The PDK used here is ASAP7 with modified .lib files: the timing, capacitance and power values were changed, while the .lef, .gds and wire RC files are unchanged. All results below are for the modified .lib, and differ from what the original PDK gives.

==> config.mk <==
export PLATFORM = asap7
export DESIGN_NAME = mod_exp_flat
export DESIGN_NICKNAME = d
export VERILOG_FILES = /design/src/rtl/rsa_pkg.sv /design/src/rtl/mod_exp_if.sv /design/src/rtl/mod_mult.sv /design/src/rtl/mod_exp.sv /design/src/flat_wrapper.sv
export SDC_FILE = /design/constraint.sdc
export NUM_CORES = 1
export LEC_CHECK = 0
export ABC_AREA = 1
export BUFFER_PORTS_ARGS = -buffer_cell BUFx2_ASAP7_75t_R
export CELL_PAD_IN_SITES_DETAIL_PLACEMENT = 1
export CELL_PAD_IN_SITES_GLOBAL_PLACEMENT = 1
export CORE_AREA = 1 1 30.3 30.5
export CORNER = WC
export CTS_CLUSTER_SIZE = 14
export DETAILED_ROUTE_END_ITERATION = 12
export DIE_AREA = 0 0 31.3 31.5
export PLACE_DENSITY = 0.95
export SLEW_MARGIN = 25
export SYNTH_ARGS = -nofsm -noshare
export SYNTH_HDL_FRONTEND = slang
export SYNTH_SLANG_ARGS = --single-unit
export WC_NLDM_LIB_FILES = /design/modified/asap7sc7p5t_AO_RVT_SS_nldm_211120.lib /design/modified/asap7sc7p5t_INVBUF_RVT_SS_nldm_220122.lib /design/modified/asap7sc7p5t_OA_RVT_SS_nldm_211120.lib /design/modified/asap7sc7p5t_SIMPLE_RVT_SS_nldm_211120.lib /design/modified/asap7sc7p5t_SEQ_RVT_SS_nldm_220123.lib
==> constraint.sdc <==
# times in ps, capacitances in fF
create_clock -name clk_in -period 5330 [get_ports clk_in]
set_input_delay 799.5 -clock clk_in [delete_from_list [all_inputs] [get_ports clk_in]]
set_output_delay 799.5 -clock clk_in [all_outputs]
set_load 5 [all_outputs]
==> src/rtl/rsa_pkg.sv <==
// rtl/rsa_pkg.sv - shared types and sizing helpers for the RSA modular-exponentiation engine
package rsa_pkg;

    typedef enum logic [2:0] {
        IDLE,
        REDUCE,
        SQUARE,
        MULT,
        DONE
    } mod_exp_state_t;

    function automatic int key_width(input int bytes);
        return 8 * bytes;
    endfunction

    localparam int DEFAULT_KEY_BYTES = 4;
    localparam int DEFAULT_W         = key_width(DEFAULT_KEY_BYTES);
    // Cycles spent in each multiply state: start issue, W iterations, done cycle
    localparam int MULT_CYCLES       = DEFAULT_W + 2;

endpackage

==> src/rtl/mod_exp_if.sv <==
// rtl/mod_exp_if.sv - operand/result bundle between the UART deserializer, mod_exp and the TX serializer
interface mod_exp_if
    import rsa_pkg::*;
#(
    parameter int MSG_BYTES = 2,
    parameter int KEY_BYTES = 4
);
    localparam int W = key_width(KEY_BYTES);

    logic                     valid_in;
    logic [8*MSG_BYTES-1:0]   message_in;
    logic [W-1:0]             exponent_in;
    logic [W-1:0]             modulus_in;
    logic                     busy_out;
    logic                     valid_out;
    logic [W-1:0]             result_out;
    logic                     error_out;

    modport master (
        output valid_in, message_in, exponent_in, modulus_in,
        input  busy_out, valid_out, result_out, error_out
    );

    modport slave (
        input  valid_in, message_in, exponent_in, modulus_in,
        output busy_out, valid_out, result_out, error_out
    );

endinterface

==> src/rtl/mod_mult.sv <==
// rtl/mod_mult.sv - interleaved shift-add modular multiplier, product = a*b mod n in W+1 cycles
module mod_mult #(
    parameter int W = 32
) (
    input  logic         clk_in,
    input  logic         rst_in,
    input  logic         start_in,
    input  logic [W-1:0] a_in,
    input  logic [W-1:0] b_in,
    input  logic [W-1:0] n_in,
    output logic         done_out,
    output logic [W-1:0] product_out
);
    localparam int CW = $clog2(W);

    logic [W-1:0]  a_r;
    logic [W-1:0]  b_r;
    logic [W-1:0]  n_r;
    logic [W-1:0]  p;
    logic [CW-1:0] j;
    logic          running;

    // Partial sum is at most 2(n-1) + (n-1) < 3n, so two subtractions restore p < n
    logic [W+1:0] sum;
    logic [W+1:0] sub1;
    logic [W+1:0] step;

    always_comb begin
        sum  = {1'b0, p, 1'b0} + (a_r[j] ? {2'b00, b_r} : {(W+2){1'b0}});
        sub1 = (sum  >= {2'b00, n_r}) ? sum  - {2'b00, n_r} : sum;
        step = (sub1 >= {2'b00, n_r}) ? sub1 - {2'b00, n_r} : sub1;
    end

    always_ff @(posedge clk_in) begin
        if (rst_in) begin
            a_r      <= '0;
            b_r      <= '0;
            n_r      <= '0;
            p        <= '0;
            j        <= '0;
            running  <= 1'b0;
            done_out <= 1'b0;
        end else begin
            done_out <= 1'b0;
            if (start_in) begin
                a_r     <= a_in;
                b_r     <= b_in;
                n_r     <= n_in;
                p       <= '0;
                j       <= CW'(W - 1);
                running <= 1'b1;
            end else if (running) begin
                p <= step[W-1:0];
                if (j == '0) begin
                    running  <= 1'b0;
                    done_out <= 1'b1;
                end else begin
                    j <= j - 1'b1;
                end
            end
        end
    end

    assign product_out = p;

endmodule

==> src/rtl/mod_exp.sv <==
// rtl/mod_exp.sv - constant-time left-to-right square-and-multiply engine: result = message^exponent mod modulus
module mod_exp
    import rsa_pkg::*;
#(
    parameter int MSG_BYTES = 2,
    parameter int KEY_BYTES = 4
) (
    input  logic      clk_in,
    input  logic      rst_in,
    mod_exp_if.slave  bus
);
    localparam int W  = key_width(KEY_BYTES);
    localparam int IW = $clog2(W);

    if (MSG_BYTES > KEY_BYTES) begin : g_bad_widths
        $error("mod_exp: MSG_BYTES must not exceed KEY_BYTES");
    end

    mod_exp_state_t state;
    logic [W-1:0]   msg_r;
    logic [W-1:0]   exp_r;
    logic [W-1:0]   mod_r;
    logic [W-1:0]   acc;
    logic [W-1:0]   base;
    logic [IW-1:0]  idx;
    logic           start;
    logic           err_pend;
    logic           busy;
    logic           valid_o;
    logic [W-1:0]   result;
    logic           error;

    logic           mult_done;
    logic [W-1:0]   mult_a;
    logic [W-1:0]   mult_b;
    logic [W-1:0]   mult_p;

    // Multiplier operands follow the state; the multiplier latches them one cycle after entry
    always_comb begin
        mult_a = acc;
        mult_b = acc;
        if (state == REDUCE) begin
            mult_a = msg_r;
            mult_b = W'(1);
        end else if (state == MULT) begin
            mult_b = base;
        end
    end

    mod_mult #(.W(W)) u_mult (
        .clk_in      (clk_in),
        .rst_in      (rst_in),
        .start_in    (start),
        .a_in        (mult_a),
        .b_in        (mult_b),
        .n_in        (mod_r),
        .done_out    (mult_done),
        .product_out (mult_p)
    );

    always_ff @(posedge clk_in) begin
        if (rst_in) begin
            state    <= IDLE;
            msg_r    <= '0;
            exp_r    <= '0;
            mod_r    <= '0;
            acc      <= '0;
            base     <= '0;
            idx      <= '0;
            start    <= 1'b0;
            err_pend <= 1'b0;
            busy     <= 1'b0;
            valid_o  <= 1'b0;
            result   <= '0;
            error    <= 1'b0;
        end else begin
            start   <= 1'b0;
            valid_o <= 1'b0;
            case (state)
                IDLE: begin
                    // busy still high here means this is the valid_out cycle: not yet accepting
                    busy <= 1'b0;
                    if (bus.valid_in && !busy) begin
                        busy  <= 1'b1;
                        msg_r <= W'(bus.message_in);
                        exp_r <= bus.exponent_in;
                        mod_r <= bus.modulus_in;
                        idx   <= IW'(W - 1);
                        if (bus.modulus_in == '0) begin
                            acc      <= '0;
                            err_pend <= 1'b1;
                            state    <= DONE;
                        end else begin
                            acc      <= W'(1);
                            err_pend <= 1'b0;
                            start    <= 1'b1;
                            state    <= REDUCE;
                        end
                    end
                end
                REDUCE: begin
                    if (mult_done) begin
                        base  <= mult_p;
                        acc   <= (mod_r == W'(1)) ? '0 : W'(1);
                        start <= 1'b1;
                        state <= SQUARE;
                    end
                end
                SQUARE: begin
                    if (mult_done) begin
                        acc   <= mult_p;
                        start <= 1'b1;
                        state <= MULT;
                    end
                end
                MULT: begin
                    if (mult_done) begin
                        if (exp_r[idx]) begin
                            acc <= mult_p;
                        end
                        if (idx == '0) begin
                            state <= DONE;
                        end else begin
                            idx   <= idx - 1'b1;
                            start <= 1'b1;
                            state <= SQUARE;
                        end
                    end
                end
                DONE: begin
                    result  <= acc;
                    error   <= err_pend;
                    valid_o <= 1'b1;
                    state   <= IDLE;
                end
                default: state <= IDLE;
            endcase
        end
    end

    assign bus.busy_out   = busy;
    assign bus.valid_out  = valid_o;
    assign bus.result_out = result;
    assign bus.error_out  = error;

endmodule
==> src/flat_wrapper.sv <==
// flat-port wrapper written by rule: the top's interface ports become plain ports
module mod_exp_flat import rsa_pkg::*;
#(
    parameter int MSG_BYTES = 2,
    parameter int KEY_BYTES = 4
)
  (clk_in, rst_in, bus_valid_in, bus_message_in, bus_exponent_in, bus_modulus_in, bus_busy_out, bus_valid_out, bus_result_out, bus_error_out);
  mod_exp_if #(.MSG_BYTES(MSG_BYTES), .KEY_BYTES(KEY_BYTES)) bus_i ();
  input  logic clk_in;
  input  logic rst_in;
  input wire logic [$bits(bus_i.valid_in)-1:0] bus_valid_in;
  input wire logic [$bits(bus_i.message_in)-1:0] bus_message_in;
  input wire logic [$bits(bus_i.exponent_in)-1:0] bus_exponent_in;
  input wire logic [$bits(bus_i.modulus_in)-1:0] bus_modulus_in;
  output wire logic [$bits(bus_i.busy_out)-1:0] bus_busy_out;
  output wire logic [$bits(bus_i.valid_out)-1:0] bus_valid_out;
  output wire logic [$bits(bus_i.result_out)-1:0] bus_result_out;
  output wire logic [$bits(bus_i.error_out)-1:0] bus_error_out;
  assign bus_i.valid_in = bus_valid_in;
  assign bus_i.message_in = bus_message_in;
  assign bus_i.exponent_in = bus_exponent_in;
  assign bus_i.modulus_in = bus_modulus_in;
  assign bus_busy_out = bus_i.busy_out;
  assign bus_valid_out = bus_i.valid_out;
  assign bus_result_out = bus_i.result_out;
  assign bus_error_out = bus_i.error_out;
  mod_exp #(.MSG_BYTES(MSG_BYTES), .KEY_BYTES(KEY_BYTES)) u_core (.clk_in(clk_in), .rst_in(rst_in), .bus(bus_i));
endmodule
==> asap7_excerpts/config.mk <==
# Some lines of asap7/config.mk
# A value set with ?= is a default, which the design's own settings replace.
export DONT_USE_CELLS          = *x1p*_ASAP7* *xp*_ASAP7*
export DONT_USE_CELLS          += SDF* ICG*
export IO_PLACER_H             ?= M4
export IO_PLACER_V             ?= M5
export MIN_ROUTING_LAYER       ?= M2
export MIN_CLK_ROUTING_LAYER   ?= M4
export MAX_ROUTING_LAYER       ?= M7
==> asap7_excerpts/tech.lef <==
# Some lines of asap7/lef/asap7_tech_1x_201209.lef
LAYER M1
  TYPE ROUTING ;
  DIRECTION VERTICAL ;
  PITCH 0.036 ;
  WIDTH 0.018 ;
END M1
LAYER M2
  TYPE ROUTING ;
  DIRECTION HORIZONTAL ;
  WIDTH 0.018 ;
  PITCH 0.045 0.036 ;
END M2
LAYER M3
  TYPE ROUTING ;
  DIRECTION VERTICAL ;
  PITCH 0.036 ;
  WIDTH 0.018 ;
END M3
LAYER M4
  TYPE ROUTING ;
  DIRECTION HORIZONTAL ;
  PITCH 0.048 ;
  WIDTH 0.024 ;
END M4
LAYER M5
  TYPE ROUTING ;
  DIRECTION VERTICAL ;
  PITCH 0.048 ;
  WIDTH 0.024 ;
END M5
LAYER M6
  TYPE ROUTING ;
  DIRECTION HORIZONTAL ;
  PITCH 0.064 ;
  WIDTH 0.032 ;
END M6
LAYER M7
  TYPE ROUTING ;
  DIRECTION VERTICAL ;
  PITCH 0.064 ;
  WIDTH 0.032 ;
  TYPE ROUTING ;
  DIRECTION VERTICAL ;
END M7
# Some lines of asap7/lef/asap7sc7p5t_28_R_1x_220121a.lef
SITE asap7sc7p5t
  CLASS CORE ;
  SIZE 0.054 BY 0.270 ;
END asap7sc7p5t
==> asap7_excerpts/setRC.tcl <==
# Some lines of asap7/setRC.tcl
# kohm/um and fF/um, for estimates until the routed wires are extracted.
set_layer_rc -layer M2 -resistance 4.62311E-02 -capacitance 1.84542E-01
set_layer_rc -layer M3 -resistance 3.63251E-02 -capacitance 1.53955E-01
set_layer_rc -layer M4 -resistance 2.03083E-02 -capacitance 1.89434E-01
set_layer_rc -layer M5 -resistance 1.93005E-02 -capacitance 1.71593E-01
set_layer_rc -layer M6 -resistance 1.18619E-02 -capacitance 1.76146E-01
set_layer_rc -layer M7 -resistance 1.25311E-02 -capacitance 1.47030E-01
set_wire_rc -signal -resistance 3.23151E-02 -capacitance 1.73323E-01
set_wire_rc -clock -resistance 5.13971E-02 -capacitance 1.44549E-01
==> asap7_excerpts/modified/cells.lib <==
/* Modified .lib (not the original ASAP7 values) */
/* An excerpt, not the whole library; the values are the modified ones that the flow read. Cells:
   for some kinds of gate, the type with the most total area after synthesis of run 1. Some cells of
   the worst setup path after synthesis of run 1 are included. Some of that path's arcs have their
   delay table, with only the index points near the path's slews and loads. Where several tables fit
   an arc's edges, the slowest sets its delay; tables that set no delay on this path are left out.
   The other tables are samples, cut to their first index points. Units and nominal conditions, the
   same in each file, are given once. Other cells, attributes and tables are omitted. */
/* /design/modified/asap7sc7p5t_AO_RVT_SS_nldm_211120.lib (modified) */
library (asap7sc7p5t_AO_RVT_SS_nldm_211120) {
  delay_model : table_lookup;
  capacitive_load_unit (1,ff);
  leakage_power_unit : "1pW";
  time_unit : "1ps";
  voltage_unit : "1V";
  nom_voltage : 0.63;
  lu_table_template (delay_template_7x7_x1) {
    variable_1 : input_net_transition;
    variable_2 : total_output_net_capacitance;
  }
  cell (AOI211x1_ASAP7_75t_R) {
    area : 0.17496;
    pin (Y) {
      direction : output;
      function : "(!A1 * !B * !C) + (!A2 * !B * !C)";
      timing () {
        related_pin : "A1";
        timing_sense : negative_unate;
        timing_type : combinational;
        cell_fall (delay_template_7x7_x1) {
          index_1 ("80, 160, 320");
          index_2 ("2.88, 5.76");
          values ( \
            "72.7169, 103.697", \
            "94.3415, 129.701", \
            "127.91, 171.104" \
          );
        }
      }
    }
    pin (A1) {
      direction : input;
      capacitance : 0.775946;
      rise_capacitance : 0.773297;
      fall_capacitance : 0.775946;
    }
    pin (A2) {
      direction : input;
      capacitance : 0.859719;
      rise_capacitance : 0.850028;
      fall_capacitance : 0.859719;
    }
    pin (B) {
      direction : input;
      capacitance : 0.836518;
      rise_capacitance : 0.82761;
      fall_capacitance : 0.836518;
    }
    pin (C) {
      direction : input;
      capacitance : 0.922497;
      rise_capacitance : 0.922497;
      fall_capacitance : 0.919589;
    }
  }
  cell (AOI21x1_ASAP7_75t_R) {
    area : 0.11664;
    leakage_power () {
      value : 1736.42;
    }
    pin (Y) {
      direction : output;
      function : "(!A1 * !B) + (!A2 * !B)";
    }
    pin (A1) {
      direction : input;
      capacitance : 1.05004;
      rise_capacitance : 1.04123;
      fall_capacitance : 1.05004;
    }
    pin (A2) {
      direction : input;
      capacitance : 0.903059;
      rise_capacitance : 0.903059;
      fall_capacitance : 0.900765;
    }
    pin (B) {
      direction : input;
      capacitance : 1.08768;
      rise_capacitance : 1.08768;
      fall_capacitance : 1.08552;
    }
  }
}
/* /design/modified/asap7sc7p5t_INVBUF_RVT_SS_nldm_220122.lib (modified) */
library (asap7sc7p5t_INVBUF_RVT_SS_nldm_211120) {
  lu_table_template (delay_template_7x7_x1) {
    variable_1 : input_net_transition;
    variable_2 : total_output_net_capacitance;
  }
  cell (BUFx2_ASAP7_75t_R) {
    area : 0.0729;
    leakage_power () {
      value : 2809.99;
    }
    pin (Y) {
      direction : output;
      function : "A";
    }
    pin (A) {
      direction : input;
      capacitance : 0.511565;
      rise_capacitance : 0.511565;
      fall_capacitance : 0.511439;
    }
  }
  cell (BUFx6f_ASAP7_75t_R) {
    area : 0.1458;
    pin (Y) {
      direction : output;
      function : "A";
      timing () {
        related_pin : "A";
        timing_sense : positive_unate;
        timing_type : combinational;
        cell_fall (delay_template_7x7_x1) {
          index_1 ("40, 80, 160");
          index_2 ("2.88, 5.76, 11.52, 23.04");
          values ( \
            "60.671, 66.4635, 76.0107, 92.9419", \
            "77.8952, 84.1233, 94.2402, 111.562", \
            "100.617, 107.498, 118.318, 136.336" \
          );
        }
      }
    }
    pin (A) {
      direction : input;
      capacitance : 1.13043;
      rise_capacitance : 1.13043;
      fall_capacitance : 1.1292;
    }
  }
  cell (INVx1_ASAP7_75t_R) {
    area : 0.04374;
    leakage_power () {
      value : 876.876;
    }
    pin (Y) {
      direction : output;
      function : "!A";
      timing () {
        related_pin : "A";
        timing_sense : negative_unate;
        timing_type : combinational;
        cell_fall (delay_template_7x7_x1) {
          index_1 ("20, 40, 80");
          index_2 ("0.72, 1.44, 2.88");
          values ( \
            "17.8505, 23.1327, 32.5067", \
            "24.0703, 31.5349, 42.7784", \
            "32.461, 43.2216, 58.9973" \
          );
        }
      }
    }
    pin (A) {
      direction : input;
      capacitance : 0.4688;
      rise_capacitance : 0.4688;
      fall_capacitance : 0.468271;
    }
  }
}
/* /design/modified/asap7sc7p5t_OA_RVT_SS_nldm_211120.lib (modified) */
library (asap7sc7p5t_OA_RVT_SS_nldm_211120) {
  lu_table_template (delay_template_7x7_x1) {
    variable_1 : input_net_transition;
    variable_2 : total_output_net_capacitance;
  }
  power_lut_template (power_template_7x7_x1) {
    variable_1 : input_transition_time;
    variable_2 : total_output_net_capacitance;
  }
  cell (OAI21x1_ASAP7_75t_R) {
    area : 0.11664;
    leakage_power () {
      value : 2138.32;
    }
    pin (Y) {
      direction : output;
      function : "(!A1 * !A2) + (!B)";
      timing () {
        related_pin : "A2";
        timing_sense : negative_unate;
        timing_type : combinational;
        cell_rise (delay_template_7x7_x1) {
          index_1 ("20, 40");
          index_2 ("1.44, 2.88, 5.76");
          values ( \
            "31.5679, 43.8439, 68.4559", \
            "37.8806, 50.749, 75.2326" \
          );
        }
      }
      internal_power () {
        related_pin : "B";
        when : "(!A1 * A2)";
        rise_power (power_template_7x7_x1) {
          index_1 ("5, 10");
          index_2 ("0.72, 1.44, 2.88");
          values ( \
            "0.153585, 0.155506, 0.157193", \
            "0.150855, 0.152772, 0.155491" \
          );
        }
      }
    }
    pin (A1) {
      direction : input;
      capacitance : 0.791745;
      rise_capacitance : 0.791745;
      fall_capacitance : 0.78423;
    }
    pin (A2) {
      direction : input;
      capacitance : 0.673263;
      rise_capacitance : 0.673263;
      fall_capacitance : 0.671824;
    }
    pin (B) {
      direction : input;
      capacitance : 0.899021;
      rise_capacitance : 0.898313;
      fall_capacitance : 0.899021;
    }
  }
}
/* /design/modified/asap7sc7p5t_SIMPLE_RVT_SS_nldm_211120.lib (modified) */
library (asap7sc7p5t_SIMPLE_RVT_SS_nldm_211120) {
  lu_table_template (delay_template_7x7_x1) {
    variable_1 : input_net_transition;
    variable_2 : total_output_net_capacitance;
  }
  power_lut_template (power_template_7x7_x1) {
    variable_1 : input_transition_time;
    variable_2 : total_output_net_capacitance;
  }
  cell (AND2x2_ASAP7_75t_R) {
    area : 0.08748;
    leakage_power () {
      value : 2687.57;
    }
    pin (Y) {
      direction : output;
      function : "(A * B)";
      timing () {
        related_pin : "A";
        timing_sense : positive_unate;
        timing_type : combinational;
        cell_rise (delay_template_7x7_x1) {
          index_1 ("5, 10");
          index_2 ("1.44, 2.88, 5.76");
          values ( \
            "42.4974, 51.0186, 66.027", \
            "44.639, 53.156, 68.1748" \
          );
        }
      }
    }
    pin (A) {
      direction : input;
      capacitance : 0.443021;
      rise_capacitance : 0.443021;
      fall_capacitance : 0.432782;
    }
    pin (B) {
      direction : input;
      capacitance : 0.485484;
      rise_capacitance : 0.484989;
      fall_capacitance : 0.485484;
    }
  }
  cell (FAx1_ASAP7_75t_R) {
    area : 0.20412;
    pin (CON) {
      direction : output;
      function : "(!A * !B) + (!A * !CI) + (!B * !CI)";
      timing () {
        related_pin : "B";
        timing_sense : negative_unate;
        timing_type : combinational;
        when : "(!A * CI)";
        cell_rise (delay_template_7x7_x1) {
          index_1 ("40, 80, 160, 320");
          index_2 ("0.72, 1.44, 2.88");
          values ( \
            "46.6337, 57.4431, 78.546", \
            "59.3019, 71.6723, 92.728", \
            "76.0954, 92.542, 119.477", \
            "98.2012, 119.839, 154.827" \
          );
        }
      }
    }
    pin (SN) {
      direction : output;
      function : "(A * B * !CI) + (A * !B * CI) + (!A * B * CI) + (!A * !B * !CI)";
    }
    pin (A) {
      direction : input;
      capacitance : 1.37876;
      rise_capacitance : 1.37876;
      fall_capacitance : 1.37606;
    }
    pin (B) {
      direction : input;
      capacitance : 1.50861;
      rise_capacitance : 1.50778;
      fall_capacitance : 1.50861;
    }
    pin (CI) {
      direction : input;
      capacitance : 1.1448;
      rise_capacitance : 1.14103;
      fall_capacitance : 1.1448;
    }
  }
  cell (MAJx2_ASAP7_75t_R) {
    area : 0.13122;
    leakage_power () {
      value : 2421.59;
    }
    pin (Y) {
      direction : output;
      function : "(A * B) + (A * C) + (B * C)";
    }
    pin (A) {
      direction : input;
      capacitance : 0.455822;
      rise_capacitance : 0.455587;
      fall_capacitance : 0.455822;
    }
    pin (B) {
      direction : input;
      capacitance : 0.857909;
      rise_capacitance : 0.851021;
      fall_capacitance : 0.857909;
    }
    pin (C) {
      direction : input;
      capacitance : 0.723749;
      rise_capacitance : 0.723749;
      fall_capacitance : 0.722349;
    }
  }
  cell (NAND2x1_ASAP7_75t_R) {
    area : 0.08748;
    leakage_power () {
      value : 1519.65;
    }
    pin (Y) {
      direction : output;
      function : "(!A) + (!B)";
      timing () {
        related_pin : "A";
        timing_sense : negative_unate;
        timing_type : combinational;
        cell_rise (delay_template_7x7_x1) {
          index_1 ("20, 40, 80");
          index_2 ("0.72, 1.44, 2.88");
          values ( \
            "32.1091, 39.6909, 54.5604", \
            "42.7347, 51.4178, 66.5455", \
            "57.7003, 69.5514, 88.9908" \
          );
        }
      }
    }
    pin (A) {
      direction : input;
      capacitance : 0.721421;
      rise_capacitance : 0.721421;
      fall_capacitance : 0.696088;
    }
    pin (B) {
      direction : input;
      capacitance : 0.721066;
      rise_capacitance : 0.720995;
      fall_capacitance : 0.721066;
    }
  }
  cell (NOR2x1_ASAP7_75t_R) {
    area : 0.08748;
    leakage_power () {
      value : 1095.55;
    }
    pin (Y) {
      direction : output;
      function : "(!A * !B)";
      timing () {
        related_pin : "B";
        timing_sense : negative_unate;
        timing_type : combinational;
        cell_fall (delay_template_7x7_x1) {
          index_1 ("40, 80, 160");
          index_2 ("0.72, 1.44, 2.88");
          values ( \
            "29.8667, 37.4125, 49.1981", \
            "40.4462, 51.07, 67.2435", \
            "55.7361, 70.2273, 93.0187" \
          );
        }
      }
      internal_power () {
        related_pin : "B";
        rise_power (power_template_7x7_x1) {
          index_1 ("5, 10, 20");
          index_2 ("0.72, 1.44, 2.88");
          values ( \
            "0.148622, 0.150785, 0.151973", \
            "0.144637, 0.147232, 0.149402", \
            "0.141423, 0.143534, 0.146774" \
          );
        }
      }
    }
    pin (A) {
      direction : input;
      capacitance : 0.676948;
      rise_capacitance : 0.657426;
      fall_capacitance : 0.676948;
    }
    pin (B) {
      direction : input;
      capacitance : 0.688071;
      rise_capacitance : 0.688071;
      fall_capacitance : 0.68683;
    }
  }
  cell (OR3x1_ASAP7_75t_R) {
    area : 0.08748;
    leakage_power () {
      value : 1682.44;
    }
    pin (Y) {
      direction : output;
      function : "(A) + (B) + (C)";
      timing () {
        related_pin : "A";
        timing_sense : positive_unate;
        timing_type : combinational;
        cell_rise (delay_template_7x7_x1) {
          index_1 ("5, 10, 20");
          index_2 ("0.72, 1.44, 2.88");
          values ( \
            "36.1915, 45.3601, 62.9291", \
            "39.4725, 48.6862, 66.3379", \
            "46.0156, 55.1804, 72.6315" \
          );
        }
      }
    }
    pin (A) {
      direction : input;
      capacitance : 0.516228;
      rise_capacitance : 0.516228;
      fall_capacitance : 0.515533;
    }
    pin (B) {
      direction : input;
      capacitance : 0.480249;
      rise_capacitance : 0.47405;
      fall_capacitance : 0.480249;
    }
    pin (C) {
      direction : input;
      capacitance : 0.480739;
      rise_capacitance : 0.472341;
      fall_capacitance : 0.480739;
    }
  }
  cell (XOR2x2_ASAP7_75t_R) {
    area : 0.16038;
    leakage_power () {
      value : 2863.63;
    }
    pin (Y) {
      direction : output;
      function : "(A * !B) + (!A * B)";
      timing () {
        related_pin : "A";
        timing_sense : positive_unate;
        timing_type : combinational;
        when : "!B";
        cell_rise (delay_template_7x7_x1) {
          index_1 ("5, 10");
          index_2 ("1.44, 2.88");
          values ( \
            "44.0594, 52.2031", \
            "46.0021, 54.1284" \
          );
        }
      }
    }
    pin (A) {
      direction : input;
      capacitance : 0.779475;
      rise_capacitance : 0.720826;
      fall_capacitance : 0.779475;
    }
    pin (B) {
      direction : input;
      capacitance : 0.829064;
      rise_capacitance : 0.829064;
      fall_capacitance : 0.8217;
    }
  }
}
/* /design/modified/asap7sc7p5t_SEQ_RVT_SS_nldm_220123.lib (modified) */
library (asap7sc7p5t_SEQ_RVT_SS_nldm_220123) {
  lu_table_template (delay_template_7x7) {
    variable_1 : input_net_transition;
    variable_2 : total_output_net_capacitance;
  }
  power_lut_template (passive_power_template_7x1) {
    variable_1 : input_transition_time;
  }
  cell (DFFHQNx1_ASAP7_75t_R) {
    area : 0.2916;
    leakage_power () {
      value : 4061.23;
    }
    pin (QN) {
      direction : output;
      function : "IQN";
      timing () {
        related_pin : "CLK";
        timing_sense : non_unate;
        timing_type : rising_edge;
        cell_fall (delay_template_7x7) {
          index_1 ("5, 10, 20");
          index_2 ("2.88, 5.76, 11.52");
          values ( \
            "128.268, 155.304, 199.607", \
            "130.855, 157.898, 202.194", \
            "135.98, 163.034, 207.252" \
          );
        }
      }
    }
    pin (CLK) {
      direction : input;
      capacitance : 0.321579;
      rise_capacitance : 0.321528;
      fall_capacitance : 0.321579;
      internal_power () {
        when : "(!D * !QN)";
        fall_power (passive_power_template_7x1) {
          index_1 ("5, 10");
          values ( \
            "0.365555, 0.363851" \
          );
        }
      }
    }
    pin (D) {
      direction : input;
      capacitance : 0.377803;
      rise_capacitance : 0.377803;
      fall_capacitance : 0.373433;
    }
    ff (IQN,IQNN) {
      clocked_on : "CLK";
      next_state : "!D";
    }
  }
}
# results with the modified .lib
# == Word level (Yosys, flattened, before mapping) ==
# Cells that the tools add are included.
# Widths: inputs -> output; s select.
# totals
output_inout_bits,35
ff_bits,324
word_cells,105
input_bits,83
# op_classes
order_cmp,4
eq_ne,12
bitwise_logic,1
mux,45
add_sub_neg,5
reduce_logical,18
# ops
op,count
$mux 32,10
$pmux 32 s4,1
$ge 34x32->1,2
$add 33x32->34,1
$mux 34,1
$sub 34x32->34,1
$eq 32x1->1 const B,1
$logic_not 32->1,1
$sub 32x32->32,1
$mux 5,6
$mux 3,6
$mux 1,16
$lt 5x6->1 const B,2
$pmux 3 s4,1
$bmux 1 s5,2
$logic_not 5->1,2
$ne 2x2->1 const B,5
$pmux 5 s2,1
$sub 5x1->5 const B,2
$reduce_and 4->1,2
$eq 3x2->1 const B,2
$reduce_and 2->1,3
$reduce_and 6->1,1
$ne 2x1->1 const B,2
11 further kinds,13

# == Longest topological paths before layout ==
# Gate-level depths: netlist of run 1.
# logic_depth
ltp_word,8
depth_mapped,45
mapped_depth_nobuf,41

# == Modules after synthesis ==
# A second synthesis of run 1 with hierarchy kept.
# hier_totals
cells_unflattened,4005
hier_area_um2,438.231
# modules_own_cells
mod,area_each_um2,seq_area_each_um2,n_inst,cells_each
mod_mult,287.474,39.366,1,2712
mod_exp,150.757,55.112,1,1293

# == Least setup slack after synthesis of run 1 ==
# Ideal clock, no wire load.
# synth_timing
path_type,flip-flop to flip-flop
startpoint,register u_core.u_mult.j[0]
endpoint,register u_core.u_mult.p[19] (netlist: u_core.u_mult.product_out[19])
path_slack_ps,2844.8
arrival_time_ps,2442.8
stages_incl_launch_ff,42
t_required_ps,5287.6
n_path_buf,6
setup_time_ps,42.4
period_less_slack_ps,2485.2
path_cell_list,DFFHQNx1 -> BUFx6f -> BUFx4f -> NAND2x1 -> AOI21x1 -> OAI21x1 -> AOI21x1 -> OAI21x1 -> BUFx2 -> AOI211x1 -> FAx1 -> NOR3x1 -> OAI21x1 -> OAI21x1 -> AOI21x1 -> OAI21x1 -> NOR2x1 -> OAI21x1 -> (+6 left out) -> NOR2x2 -> BUFx6f -> BUFx3 -> NAND2x1 -> INVx1 -> NOR2x1 -> FAx1 -> INVx1 -> OAI21x1 -> NOR2x1 -> OAI21x1 -> OAI21x1 -> AOI21x1 -> NOR2x2 -> NOR2x2 -> BUFx6f -> NOR2x1 -> OAI21x1
# synth_via
elab_chain_cells,8
word_cells_on_any_way,10
classes_between,add/sub (3); order compare (2); mux (5)
# synth_rtl
element,line,rtl
from (decl),mod_mult.sv:20,logic [CW-1:0] j;
from (signal assigned),mod_mult.sv:50,j <= CW'(W - 1);
from (signal assigned),mod_mult.sv:58,j <= j - 1'b1;
$bmux 1 s5 (*),mod_mult.sv:29,"sum = {1'b0, p, 1'b0} + (a_r[j] ? {2'b00, b_r} : {(W+2){1'b0}});"
$mux 1 (implied by the code) (*),mod_mult.sv:29,
$mux 32 (*),mod_mult.sv:29,
$add 33x32->34 (*),mod_mult.sv:29,
$sub 34x32->34 or $ge 34x32->1 (tied branches),mod_mult.sv:30,"sub1 = (sum >= {2'b00, n_r}) ? sum - {2'b00, n_r} : sum;"
$mux 34 (*),mod_mult.sv:30,
$sub 32x32->32 or $ge 34x32->1 (tied branches),mod_mult.sv:31,"step = (sub1 >= {2'b00, n_r}) ? sub1 - {2'b00, n_r} : sub1;"
$mux 32 (*),mod_mult.sv:31,
to (signal assigned),mod_mult.sv:53,p <= step[W-1:0];
to (decl),mod_mult.sv:19,logic [W-1:0] p;
# Mark *: on every way between the ends. The rest lies on a longest branch, timed or not. The select of a mux whose other input is x is not followed.
# A chain may end at the register's enable or synchronous reset.

# == Worst setup path in the final report of run 1 ==
# layout_timing
startpoint,register u_core.u_mult.j[0]
endpoint,register u_core.u_mult.p[0] (netlist: u_core.u_mult.product_out[0])
# Same word-level chain as after synthesis.

# == Use of the excerpt's cells after synthesis of run 1 ==
# synth_cells_by_type
lib_cell,count,area_um2
DFFHQNx1,324,94.478
OAI21x1,427,49.805
NOR2x1,503,44.002
AOI21x1,341,39.774
BUFx2,389,28.358
INVx1,599,26.200
NAND2x1,286,25.019
XOR2x2,92,14.755
OR3x1,38,3.324
BUFx6f,20,2.916
MAJx2,18,2.362
AND2x2,15,1.312
FAx1,6,1.225
AOI211x1,5,0.875
other types (28),803,89.609
all cells,3866,424.016

# == Worst setup path after synthesis of run 1, arc by arc ==
# Ideal clock, no wire load.
# synth_path_start
path_type,flip-flop to flip-flop
launch_clk_at_ps,0.0
# synth_path_arcs
lib_cell,arc,edges,input_transition_ps,load_fF,cell_delay_ps
DFFHQNx1,CLK to QN,rise to fall,0.0,5.87,153.6
BUFx6f,A to Y,fall to fall,117.4,7.10,97.5
BUFx4f,A to Y,fall to fall,40.4,7.00,76.1
NAND2x1,A to Y,fall to rise,42.6,0.90,45.9
AOI21x1,A2 to Y,rise to fall,48.3,0.78,24.9
OAI21x1,A1 to Y,fall to rise,36.5,1.04,35.3
AOI21x1,A1 to Y,rise to fall,43.5,0.67,26.1
OAI21x1,A2 to Y,fall to rise,28.2,2.55,43.8
BUFx2,A to Y,rise to rise,66.5,8.14,112.8
AOI211x1,A1 to Y,rise to fall,108.3,3.10,82.8
FAx1,B to CON,fall to rise,105.3,2.86,100.9
NOR3x1,C to Y,rise to fall,140.5,0.67,74.7
(+18 left out),-,-,-,-,-
FAx1,B to CON,fall to rise,55.2,0.47,47.5
INVx1,A to Y,rise to fall,72.2,1.44,40.9
OAI21x1,B to Y,fall to rise,42.9,2.40,35.4
NOR2x1,B to Y,rise to fall,67.3,0.78,37.9
OAI21x1,A1 to Y,fall to rise,48.8,3.38,61.0
OAI21x1,A2 to Y,rise to fall,86.7,2.15,46.5
AOI21x1,A2 to Y,fall to rise,53.2,2.11,43.2
NOR2x2,B to Y,rise to fall,57.6,1.72,36.5
NOR2x2,A to Y,fall to rise,43.3,6.90,60.5
BUFx6f,A to Y,rise to rise,91.0,7.07,83.8
NOR2x1,A to Y,rise to fall,43.4,0.78,36.0
OAI21x1,A1 to Y,fall to rise,33.7,0.38,27.8
# synth_capture
arrival_time_ps,2442.8
t_required_ps,5287.6
path_slack_ps,2844.8

# results with the modified .lib
==> summary.log, run 1 <==
[clock_tree] clock-pin slew reported for the worst setup and hold paths after clock tree synthesis 35 ps
[synth] fraction of synthesized cell area taken by the top area cell type 22.3%
[routing] post-route antenna net violation count 0
[routing] detail-routed net length per standard cell 2.79 um
[clock_tree] post-cts resize count 0
[synth] synthesized netlist net count 3,955
[synth] commonest cells in the netlist INVx1 (599), NOR2x1 (503), OAI21x1 (427)
[routing] DRC marker count from the first detailed-route iteration 626
[routing] detailed-route DRC error count 0
[timing] crit path time final 3425 ps
[worst_setup_path] Max stage delay on crit path 207 ps
[clock_tree] post-CTS setup repair buffer count 0
[clock_tree] CTS root buf BUFx8
[synth] most common flop cell mapped by yosys DFFHQNx1
[synth] top cells by area, synth DFFHQNx1 (22%), OAI21x1 (12%), NOR2x1 (10%), AOI21x1 (9.4%), BUFx2 (6.7%)
[clock_tree] Post-CTS Hold Buffers 0
[timing] Achievable Freq 292 MHz
[worst_setup_path] Worst Setup End Kind flop
[timing] max-slew violation count 0
[clock_tree] clock tree from TritonCTS done
[worst_setup_path] biggest fanout along the worst timing path 38
[worst_setup_path] Slowest cell on crit path DFFHQNx2
[synth] average cell area after synthesis 0.110 um^2
[floorplan] Std-Cell Core Area 853 um^2
[layout] layout overhead on the synthesized area 0.168%
[worst_hold_path] worst hold stages 1
[synth] post-synthesis sequential element count 324
[placed_design] post-detailed-placement half-perimeter wirelength 8590 um
[timing] final worst clock skew 35.9 ps
[worst_hold_path] startpoint of the worst hold path u_core.bus.error_out
[layout] fraction of final layout cells sized beyond drive strength 1 20.0%
[floorplan] number of placed I/O pins 118
[worst_setup_path] worst path arrival time 3645 ps
[worst_setup_path] type of element launching the critical path flop
[worst_hold_path] worst hold-check path type flop to flop
[synth] synthesized area 424 um^2
[floorplan] effective utilization at floorplan 49.7%
[worst_setup_path] critical setup path kind flop to flop
[timing] Fin Setup TNS 0 ps
[timing] worst-case headroom to the max-slew limit 26.8%
[synth] leading cell type by number of instances after synthesis INVx1
[clock_tree] worst-case clock buffer depth 3
[worst_setup_path] most frequent cell on the critical path OAI21x1
[clock_tree] worst-skew pair later-pin latency 276 ps
[global_routing] first-pass GRT wire length 16,400 um
[clock_tree] count of clock tree sinks 324
[worst_setup_path] capture instance of the worst register-to-register path u_core.u_mult.product_out[0]
[worst_setup_path] flop-to-flop setup slack 1905 ps
[synth] Synth async-reset ratio 0%
[worst_setup_path] cell family contributing the most delay on the critical path simple AND/OR/NAND/NOR gates
[outcome] run status complete, no violations
[synth] distinct cell type count after synthesis 42
[routing] overall routed net length 11,000 um
[global_routing] global router's overall resource usage 12.9%
[synth] number of cells produced by synthesis 3,866
[timing] actual slew at the worst max-slew pin 234 ps
[routing] detailed-router iteration count before antenna repair 6
[job] maximum capacitance violations 0
[floorplan] Die Height 31.5 um
[floorplan] site row count 108
[timing] final setup violation count 0
[layout] Total Nets Final 3,739
[clock_tree] maximum level of the CTS H-tree 1
[timing] RSZ-0062 raised after global routing false
[clock_tree] clock buffers created by TritonCTS 27
[floorplan] total die area 986 um^2
[synth] post-synthesis cell type with the largest combined area DFFHQNx1
[worst_setup_path] Worst EP required 5550 ps
[global_routing] via count of the first global-routing pass 30,000
[worst_setup_path] Reg2Reg Depth 40
[worst_hold_path] Endpoint, Worst Hold u_core.bus.error_out
[timing] fin crit share 64.3%
[placed_design] count of buffers from port buffering 117
[routing] number of vias per cell 8.11
[worst_setup_path] worst reg2reg startpoint u_core.u_mult.j[0]
[synth] share of the yosys chip area belonging to registers 22.3%
[routing] number of vias in the routed layout 31,900
[worst_setup_path] count of buffering cells on the critical path with inverters included 9
[timing] number of hold violations in the final report 0
[global_routing] grt total ovfl 0
[layout] antenna cell count 0
[global_routing] pin count of the biggest net entering global routing 83
[placed_design] Placer Congestion 0.646
[synth] warning count from the yosys run 1
[floorplan] die width 31.3 um
==> cell type report <==
type | count | area (um^2)
fill | 5888 | 429
multi-input combinational | 2503 | 269
sequential | 324 | 94.5
inverter | 607 | 27.0
timing repair buffer | 187 | 16.8
clock buffer | 27 | 8.22
tap | 271 | 7.90
clock inverter | 15 | 1.27
==> placed cells by master, fill, tap and decap left out, types with 15 or more instances in the layout <==
cell type and n:
OA21x2 214, NAND2x1 286, AOI21x1 341, DFFHQNx1 322
XOR2x2 92, NOR3x1 73, OA211x2 116, AND2x2 15
NAND2x2 16, OR3x1 38, BUFx2 139, NOR2x1 503
AO32x1 47, OAI21x1 427, INVx1 604, MAJx2 18
AO21x1 212, NAND3x1 18, BUFx16f 26
==> worst reg2reg max path, delay by kind of cell (launching register included) <==
family / cells / stage delay, ps
simple gates: 17 / 1178
buf+inv: 9 / 1082
compound gates: 13 / 792
flops: 1 / 207
fa+ha+maj: 1 / 121
==> kinds of logic (layout without fill, tap and decap cells) <==
logic type      Yosys count  count (layout)  share of synthesized area, %
simple gates            996             996                          22.7
xor+xnor                103             103                          3.90
compound gates         1380            1380                          36.0
flops                   324             324                          22.3
buf+inv                1039             836                          14.3
fa+ha+maj                24              24                         0.846
==> metal layers <==
metal	part of all wire, %	track usage, %	vias to the layer above	wire (um)
M7	0	0	-	0
M6	0.018	0	0	2
M5	2.6	2.38	3	284
M4	10	2.69	221	1150
M3	54	29.3	1922	5930
M2	33	27.4	17800	3620
M1	-	-	11900	-
==> state kept, by name, indices dropped and copies added (netlist names), 3 cells and up <==
| name | cells |
|---|---|
| u_core.u_mult.a_r | 32 |
| u_core.u_mult.j | 5 |
| u_core.u_mult.b_r | 32 |
| u_core.state | 3 |
| u_core.msg_r | 16 |
| u_core.base | 32 |
| u_core.bus.result_out | 32 |
| u_core.exp_r | 32 |
| u_core.acc | 32 |
| u_core.mod_r | 32 |
| u_core.idx | 5 |
| u_core.u_mult.product_out | 32 |
| u_core.u_mult.n_r | 32 |
==> worst max path at each step <==
stage                                         end  cells after the start                from
detailed placement  u_core.u_mult.product_out[17]                     40  u_core.u_mult.j[0]
floorplan           u_core.u_mult.product_out[19]                     41  u_core.u_mult.j[0]
global placement    u_core.u_mult.product_out[17]                     39  u_core.u_mult.j[0]
CTS                 u_core.u_mult.product_out[24]                     40  u_core.u_mult.j[0]
global route        u_core.u_mult.product_out[16]                     40  u_core.u_mult.j[0]
finish               u_core.u_mult.product_out[0]                     40  u_core.u_mult.j[0]
==> through the flow <==
stage	std cells	worst slack [ps]	hold slack, ps	util (%)	cell area, um^2
floorplan	3866	2845	105	-	424
global placement	3862	2071	111	48.1	410
detailed placement	3879	1998	112	48.4	413
CTS	3921	1952	113	49.5	422
global route	3934	1779	116	49.8	425
finish	3934	1905	113	49.8	425
Power of run 1 is not shown: default switching activity piles up to over one toggle a cycle in this logic, so the estimate is an artifact.
==> run 2: changes to the inputs <==
--- a/config.mk
+++ b/config.mk
@@ -5,7 +5,7 @@
 export SDC_FILE = /design/constraint.sdc
 export NUM_CORES = 1
 export LEC_CHECK = 0
-export ABC_AREA = 1
+export ABC_AREA = 0
 export BUFFER_PORTS_ARGS = -buffer_cell BUFx2_ASAP7_75t_R
 export CELL_PAD_IN_SITES_DETAIL_PLACEMENT = 1
 export CELL_PAD_IN_SITES_GLOBAL_PLACEMENT = 1
@@ -14,7 +14,7 @@
 export CTS_CLUSTER_SIZE = 14
 export DETAILED_ROUTE_END_ITERATION = 12
 export DIE_AREA = 0 0 31.3 31.5
-export PLACE_DENSITY = 0.95
+export PLACE_DENSITY = 0.91
 export SLEW_MARGIN = 25
 export SYNTH_ARGS = -nofsm -noshare
 export SYNTH_HDL_FRONTEND = slang
==> constraint.sdc (replaced) <==
# times in ps, capacitances in fF
create_clock -name clk_in -period 2780 [get_ports clk_in]
set_input_delay 417 -clock clk_in [delete_from_list [all_inputs] [get_ports clk_in]]
set_output_delay 417 -clock clk_in [all_outputs]
set_load 5 [all_outputs]
# results with the modified .lib
==> run 2 against run 1 <==
Against the previous run:
- the flow now finishes with violations (setup timing)
- critical path depth fell by 4
- via count is 2.4% lower
- global-route usage decreased by 0.57 points
- core utilization shrank 1.5 points
- register-to-register slack got worse by 2000 ps
- hold slack improved by 0.20 ps
==> summary.log, run 2 <==
[synth] post-synthesis simple-gate area fraction 25.5%
[routing] overall routed net length 10,900 um
[clock_tree] worst-skew pair later-pin latency 270 ps
[synth] number of cells produced by synthesis 3,184
[timing] actual slew at the worst max-slew pin 241 ps
[timing] final worst clock skew 29.6 ps
[routing] post-route antenna net violation count 0
[pwr] cell leakage power 6930 nW
[timing] final setup violation count 32
[global_routing] first-pass GRT wire length 15,600 um
[routing] detailed-route DRC error count 0
[clock_tree] clock buffers created by TritonCTS 27
[synth] leading cell type by number of instances after synthesis BUFx2
[placed_design] Cell Count Post-Placement 3,504
[worst_setup_path] Worst Setup End Kind flop
[synth] dominant combinational cell family by area after synthesis compound AO/OA/AOI/OAI gates
[routing] M2 layer wirelength in the final routing 3590 um
[layout] antenna cell count 0
[timing] worst-case headroom to the max-slew limit 24.8%
[worst_setup_path] Slowest cell on crit path DFFHQNx2
[timing] number of hold violations in the final report 0
[worst_setup_path] most frequent cell on the critical path OA21x2
[worst_setup_path] critical setup path kind flop to flop
[timing] fin crit share 103%
[outcome] violations in the final reports setup timing
[timing] setup slack of the critical path after layout -91.2 ps
[floorplan] Std-Cell Core Area 853 um^2
[placed_design] post-detailed-placement half-perimeter wirelength 8240 um
[pwr] maximum ir drop on the vdd rail 0.748 mV
[timing] crit path time final 2871 ps
[synth] post-synthesis cell type with the largest combined area DFFHQNx1
[layout] area of the multi-input gates 251 um^2
[synth] synthesized netlist net count 3,273
[layout] fraction of final layout cells sized beyond drive strength 1 45.8%
[worst_setup_path] worst path arrival time 3086 ps
[pwr] total power after layout 0.492 mW
[layout] most used cells in the layout excluding fill and tap cells BUFx2 (372), DFFHQNx1 (322), NAND2x1 (283), OA211x2 (257), INVx1 (217)
[clock_tree] clock tree from TritonCTS done
[timing] Achievable Freq 348 MHz
[layout] most common library cell in the layout ignoring fill and taps BUFx2
[routing] DRC marker count from the first detailed-route iteration 870
[synth] most common flop cell mapped by yosys DFFHQNx1
[layout] Sequential cell area 94.5 um^2
[floorplan] die width 31.3 um
[floorplan] effective utilization at floorplan 44.9%
[outcome] run status finished, violations left
[clock_tree] count of clock tree sinks 324
[clock_tree] worst-case clock buffer depth 3
[synth] Compound-Gate Fraction of Synth Area 30.0%
[routing] DR WL M3 5690 um
[layout] # fillers 5,586
[routing] detail-routed net length per standard cell 3.04 um
[synth] warning count from the yosys run 1
[floorplan] Die Height 31.5 um
[job] maximum capacitance violations 0
[synth] commonest cells in the netlist BUFx2 (357), DFFHQNx1 (324), NAND2x1 (284)
[worst_setup_path] biggest fanout along the worst timing path 9
[worst_setup_path] type of element launching the critical path flop
[worst_hold_path] worst hold-check path type flop to flop
[pwr] Pwr Density 1190 mW/mm^2
[global_routing] pin count of the biggest net entering global routing 73
[layout] final cell count without fillers 3,584
[layout] layout overhead on the synthesized area 7.39%
[routing] detailed-router iteration count before antenna repair 4
[clock_tree] maximum level of the CTS H-tree 1
[synth] adder and majority gate portion of the synthesized area 2.85%
[floorplan] number of placed I/O pins 118
[routing] M4 layer wire length in the routed design 1210 um
[synth] fraction of synthesized cell area taken by the top area cell type 24.6%
[floorplan] total die area 986 um^2
[routing] number of vias in the routed layout 31,100
[worst_setup_path] count of buffering cells on the critical path with inverters included 5
[global_routing] grt total ovfl 0
[worst_setup_path] Worst EP required 2995 ps
[placed_design] Placer Congestion 0.651
[global_routing] global router's overall resource usage 12.3%
[synth] distinct cell type count after synthesis 47
[synth] share of the yosys chip area belonging to registers 24.6%
[timing] max-slew violation count 0
[synth] synthesized area 383 um^2
[layout] Total Nets Final 3,389
[floorplan] site row count 108
[routing] number of vias per cell 8.68
[placed_design] count of buffers from port buffering 117
[worst_setup_path] cell family contributing the most delay on the critical path compound AO/OA/AOI/OAI gates
[synth] post-synthesis sequential element count 324
[synth] top cells by area, synth DFFHQNx1 (25%), OA211x2 (7.8%), BUFx2 (6.8%), NAND2x1 (6.5%), XNOR2x2 (5.9%)
[clock_tree] CTS root buf BUFx8
[synth] average cell area after synthesis 0.120 um^2
[synth] share of the synthesized netlist area taken by xor and xnor gates 7.03%
[synth] Synth async-reset ratio 0%
[worst_setup_path] Max stage delay on crit path 181 ps
[clock_tree] clock-pin slew reported for the worst setup and hold paths after clock tree synthesis 36 ps
[global_routing] via count of the first global-routing pass 28,000
[timing] RSZ-0062 raised after global routing true
run 2: repair_timing:
item / in CTS / in global routing
endpoints found under the setup margin: 32 / 32
gates resized for setup: 24 / 25
pin swaps: 21 / 33
cloned: 2 / 2
hold buffers: 0 / 0
setup buffers: 7 / 17
run 2: stage by stage:
step	hold slack, ps	instance area (um^2)	TNS [ps]	worst slack (ps)	utilization, %
after CTS	111	407	-679	-55.4	47.7
after detailed placement	106	397	-826	-72.2	46.5
final	113	412	-1716	-91.2	48.2
after global placement	109	395	-64.5	-12.5	46.3
after global routing	113	412	-3462	-142	48.2
after floorplan	103	385	-7306	-259	-
run 2: kinds of logic after synthesis:
group | after synthesis
xor gates and xnor gates | 168
adders and majority gates | 80
AOI/OAI and AO/OA | 966
buffers and inverters | 592
and+or+nand+nor | 1054
DFF | 324
run 2: path summary, 6_finish.rpt:
kind                                            start                      endpoint  slack [ps]  cells after the start
worst max-delay path               u_core.u_mult.j[0]  u_core.u_mult.product_out[4]         -91                     36
worst min-delay path            u_core.u_mult.a_r[17]         u_core.u_mult.a_r[17]         113                      1
worst max register to register     u_core.u_mult.j[0]  u_core.u_mult.product_out[4]         -91                     36
worst min register to register  u_core.u_mult.a_r[17]         u_core.u_mult.a_r[17]         113                      1
run 2: worst register-to-register path, delay by kind of cell, from the launching register on:
| kind | cells | stage delay (ps) |
|---|---|---|
| AOI/OAI and AO/OA | 19 | 1220 |
| DFF | 1 | 181 |
| adders and majority gates | 2 | 115 |
| and+or+nand+nor | 9 | 870 |
| xor gates and xnor gates | 1 | 83 |
| buffers and inverters | 5 | 350 |
run 2: final cells by class:
cell class,count,area share [%]
Clock buffer,28,2.03
Clock inverter,14,0.290
Inverter,209,2.25
Multi-Input combinational cell,2270,61.0
Sequential cell,324,23.0
Tap cell,271,1.92
Timing Repair Buffer,468,9.52
run 2: power by group:
group          internal [mW]  switching [mW]  total, mW
registers             0.0957         0.00794      0.105
logic                  0.142           0.173      0.321
clock network         0.0295          0.0363     0.0661
run 2: routing by layer:
layer  GRT usage [%]  up-vias  share of wire, %
M1                 -    11400                 -
M2              26.5    17300                33
M3              27.5     2207                52
M4              2.47      258                11
M5              2.70        0               3.6
M6                 0        0                 0
M7                 0        -                 0
Note: power is estimated with default switching activity, not from simulation.
==> run 3: changes to the inputs <==
--- a/config.mk
+++ b/config.mk
@@ -14,7 +14,9 @@
 export CTS_CLUSTER_SIZE = 14
 export DETAILED_ROUTE_END_ITERATION = 12
 export DIE_AREA = 0 0 31.3 31.5
+export GPL_TIMING_DRIVEN = 0
 export PLACE_DENSITY = 0.91
+export SETUP_SLACK_MARGIN = 2.0
 export SLEW_MARGIN = 25
 export SYNTH_ARGS = -nofsm -noshare
 export SYNTH_HDL_FRONTEND = slang
# results with the modified .lib
==> run 3 against run 2 <==
Against the previous run:
- the flow still finishes with violations (setup timing)
- worst setup slack lost 440 ps
- critical path depth is 9 higher
- critical path type unchanged
- largest power group unchanged
- sequential share of layout area fell by 0.24 points
==> summary.log, run 3 (synthesis gave the netlist of run 2 again) <==
[layout] antenna cell count 0
[routing] detailed-route DRC error count 0
[routing] detailed-router iteration count before antenna repair 4
[timing] number of hold violations in the final report 0
[floorplan] Die Height 31.5 um
[floorplan] die width 31.3 um
[worst_setup_path] Reg2Reg Depth 45
[outcome] violations in the final reports setup timing
[worst_hold_path] startpoint of the worst hold path u_core.u_mult.a_r[22]
[timing] worst-case headroom to the max-slew limit 29.3%
[placed_design] Placer Congestion 0.650
[timing] actual slew at the worst max-slew pin 226 ps
[routing] number of vias in the routed layout 31,600
[timing] max-slew violation count 0
[layout] fraction of final layout cells sized beyond drive strength 1 47.2%
[worst_setup_path] biggest fanout along the worst timing path 7
[worst_setup_path] worst path arrival time 3562 ps
[timing] final worst clock skew 37.2 ps
[floorplan] total die area 986 um^2
[timing] RSZ-0062 raised after global routing true
[routing] M2 layer wirelength in the final routing 3940 um
[placed_design] post-place instance area 401 um^2
[clock_tree] CTS root buf BUFx8
[global_routing] grt total ovfl 0
[global_routing] first-pass GRT wire length 16,500 um
[layout] most common library cell in the layout ignoring fill and taps BUFx2
[worst_setup_path] Slowest cell on crit path DFFHQNx1
[timing] fin crit share 119%
[routing] DRC marker count from the first detailed-route iteration 803
[clock_tree] worst-skew pair later-pin latency 277 ps
[layout] Total Nets Final 3,479
[timing] setup slack of the critical path after layout -527 ps
[clock_tree] clock tree from TritonCTS done
[timing] final setup violation count 32
[worst_hold_path] worst hold stages 1
[layout] area of the multi-input gates 251 um^2
[routing] overall routed net length 11,400 um
[worst_setup_path] crit path from u_core.u_mult.j[0]
[layout] layout overhead on the synthesized area 8.50%
[floorplan] Std-Cell Core Area 853 um^2
[floorplan] effective utilization at floorplan 44.9%
[worst_setup_path] Worst Setup End Kind flop
[clock_tree] clock buffers created by TritonCTS 27
[worst_setup_path] capture instance of the worst register-to-register path u_core.u_mult.product_out[16]
[worst_setup_path] Worst EP required 3035 ps
[floorplan] site row count 108
[routing] M4 layer wire length in the routed design 1530 um
[timing] Achievable Freq 302 MHz
[job] maximum capacitance violations 0
[layout] final standard cell area without fillers 416 um^2
[routing] detail-routed net length per standard cell 3.12 um
[worst_setup_path] type of element launching the critical path flop
[worst_setup_path] critical setup path kind flop to flop
[worst_setup_path] flop-to-flop setup slack -527 ps
[worst_setup_path] worst reg2reg startpoint u_core.u_mult.j[0]
[worst_hold_path] Endpoint, Worst Hold u_core.u_mult.a_r[22]
[global_routing] via count of the first global-routing pass 28,300
[worst_setup_path] Max stage delay on crit path 167 ps
[global_routing] pin count of the biggest net entering global routing 15
[clock_tree] count of clock tree sinks 324
[global_routing] global router's overall resource usage 13.4%
[placed_design] post-detailed-placement half-perimeter wirelength 9090 um
[pwr] cell leakage power 6980 nW
[timing] crit path time final 3307 ps
[pwr] maximum ir drop on the vdd rail 0.689 mV
[placed_design] Cell Count Post-Placement 3,572
[routing] number of vias per cell 8.62
[clock_tree] Post-CTS Hold Buffers 0
[clock_tree] maximum level of the CTS H-tree 1
[layout] most used cells in the layout excluding fill and tap cells BUFx2 (510), DFFHQNx1 (324), NAND2x1 (283), OA211x2 (257), INVx1 (207)
[layout] final cell count without fillers 3,662
[placed_design] post-place setup slack -822 ps
[layout] Sequential cell area 94.5 um^2
[routing] DR WL M3 5700 um
[clock_tree] clock-pin slew reported for the worst setup and hold paths after clock tree synthesis 35 ps
[worst_hold_path] worst hold-check path type flop to flop
[routing] post-route antenna net violation count 0
[layout] # fillers 5,783
[pwr] Pwr Density 1200 mW/mm^2
[placed_design] count of buffers from port buffering 117
[clock_tree] worst-case clock buffer depth 3
[floorplan] number of placed I/O pins 118
[outcome] run status finished, violations left
-- run 3: changes by cell type in the layout (fill, tap and decap cells not counted), moves of 5 or more --
cell,previous run,this run
BUFx4f,13,2
BUFx2,372,510
BUFx6f,28,23
BUFx3,37,17
INVx1,217,207
BUFx5,10,0
-- run 3: power by group --
part           leakage [nW]  switching (mW)  internal [mW]
registers              1090         0.00627         0.0957
logic                  5600           0.183          0.141
clock network           280          0.0357         0.0290
total                  6980           0.225          0.266
-- run 3: worst max path at each step --
stage / endpoint / slack [ps]
floorplan: u_core.u_mult.product_out[19] / -259
global placement: u_core.u_mult.product_out[25] / -801
detailed placement: u_core.u_mult.product_out[25] / -822
CTS: u_core.u_mult.product_out[0] / -528
global route: u_core.u_mult.product_out[16] / -569
finish: u_core.u_mult.product_out[16] / -527
-- run 3: critical path, delay by kind of cell, from the launching register on --
family | cells | cell delay [ps]
AO/OA/AOI/OAI | 19 | 1169
AND/OR/NAND/NOR | 9 | 881
buffers and inverters | 14 | 875
flip-flops | 1 | 167
adder cells (fa/ha/maj) | 2 | 125
XOR/XNOR | 1 | 53
-- run 3: final cells by class --
type | instances | area share, %
plain buffers | 375 | 7.20
clock buffers | 27 | 1.98
clock inverters | 3 | 0.179
inverters | 209 | 2.21
multi-input cells | 2268 | 60.4
flip-flops and latches | 324 | 22.7
well taps | 271 | 1.90
repair buffers | 185 | 3.47
-- run 3: through the flow --
stage	hold WS [ps]	TNS, ps	power, mW	util [%]
2_1_floorplan	103	-7306	0.356	-
3_3_place_gp	106	-23891	0.413	47.0
3_5_place_dp	106	-24599	0.418	47.0
4_1_cts	110	-15785	0.488	48.5
5_1_grt	111	-16990	0.513	48.7
6_report	110	-15492	0.497	48.7
-- run 3: what timing repair did --
item | in CTS | in global routing
pin swaps | 45 | 24
gates resized for setup | 27 | 15
setup buffers | 42 | 18
setup endpoints to repair | 32 | 32
gates cloned | 3 | 1
-- run 3: layer usage --
layer	part of all wire [%]	GRT usage [%]	vias to the layer above
M7	0	0	-
M6	0.035	0	0
M5	2.3	2.03	4
M4	13	3.70	234
M3	50	28.2	2157
M2	34	30.7	17600
M1	-	-	11500
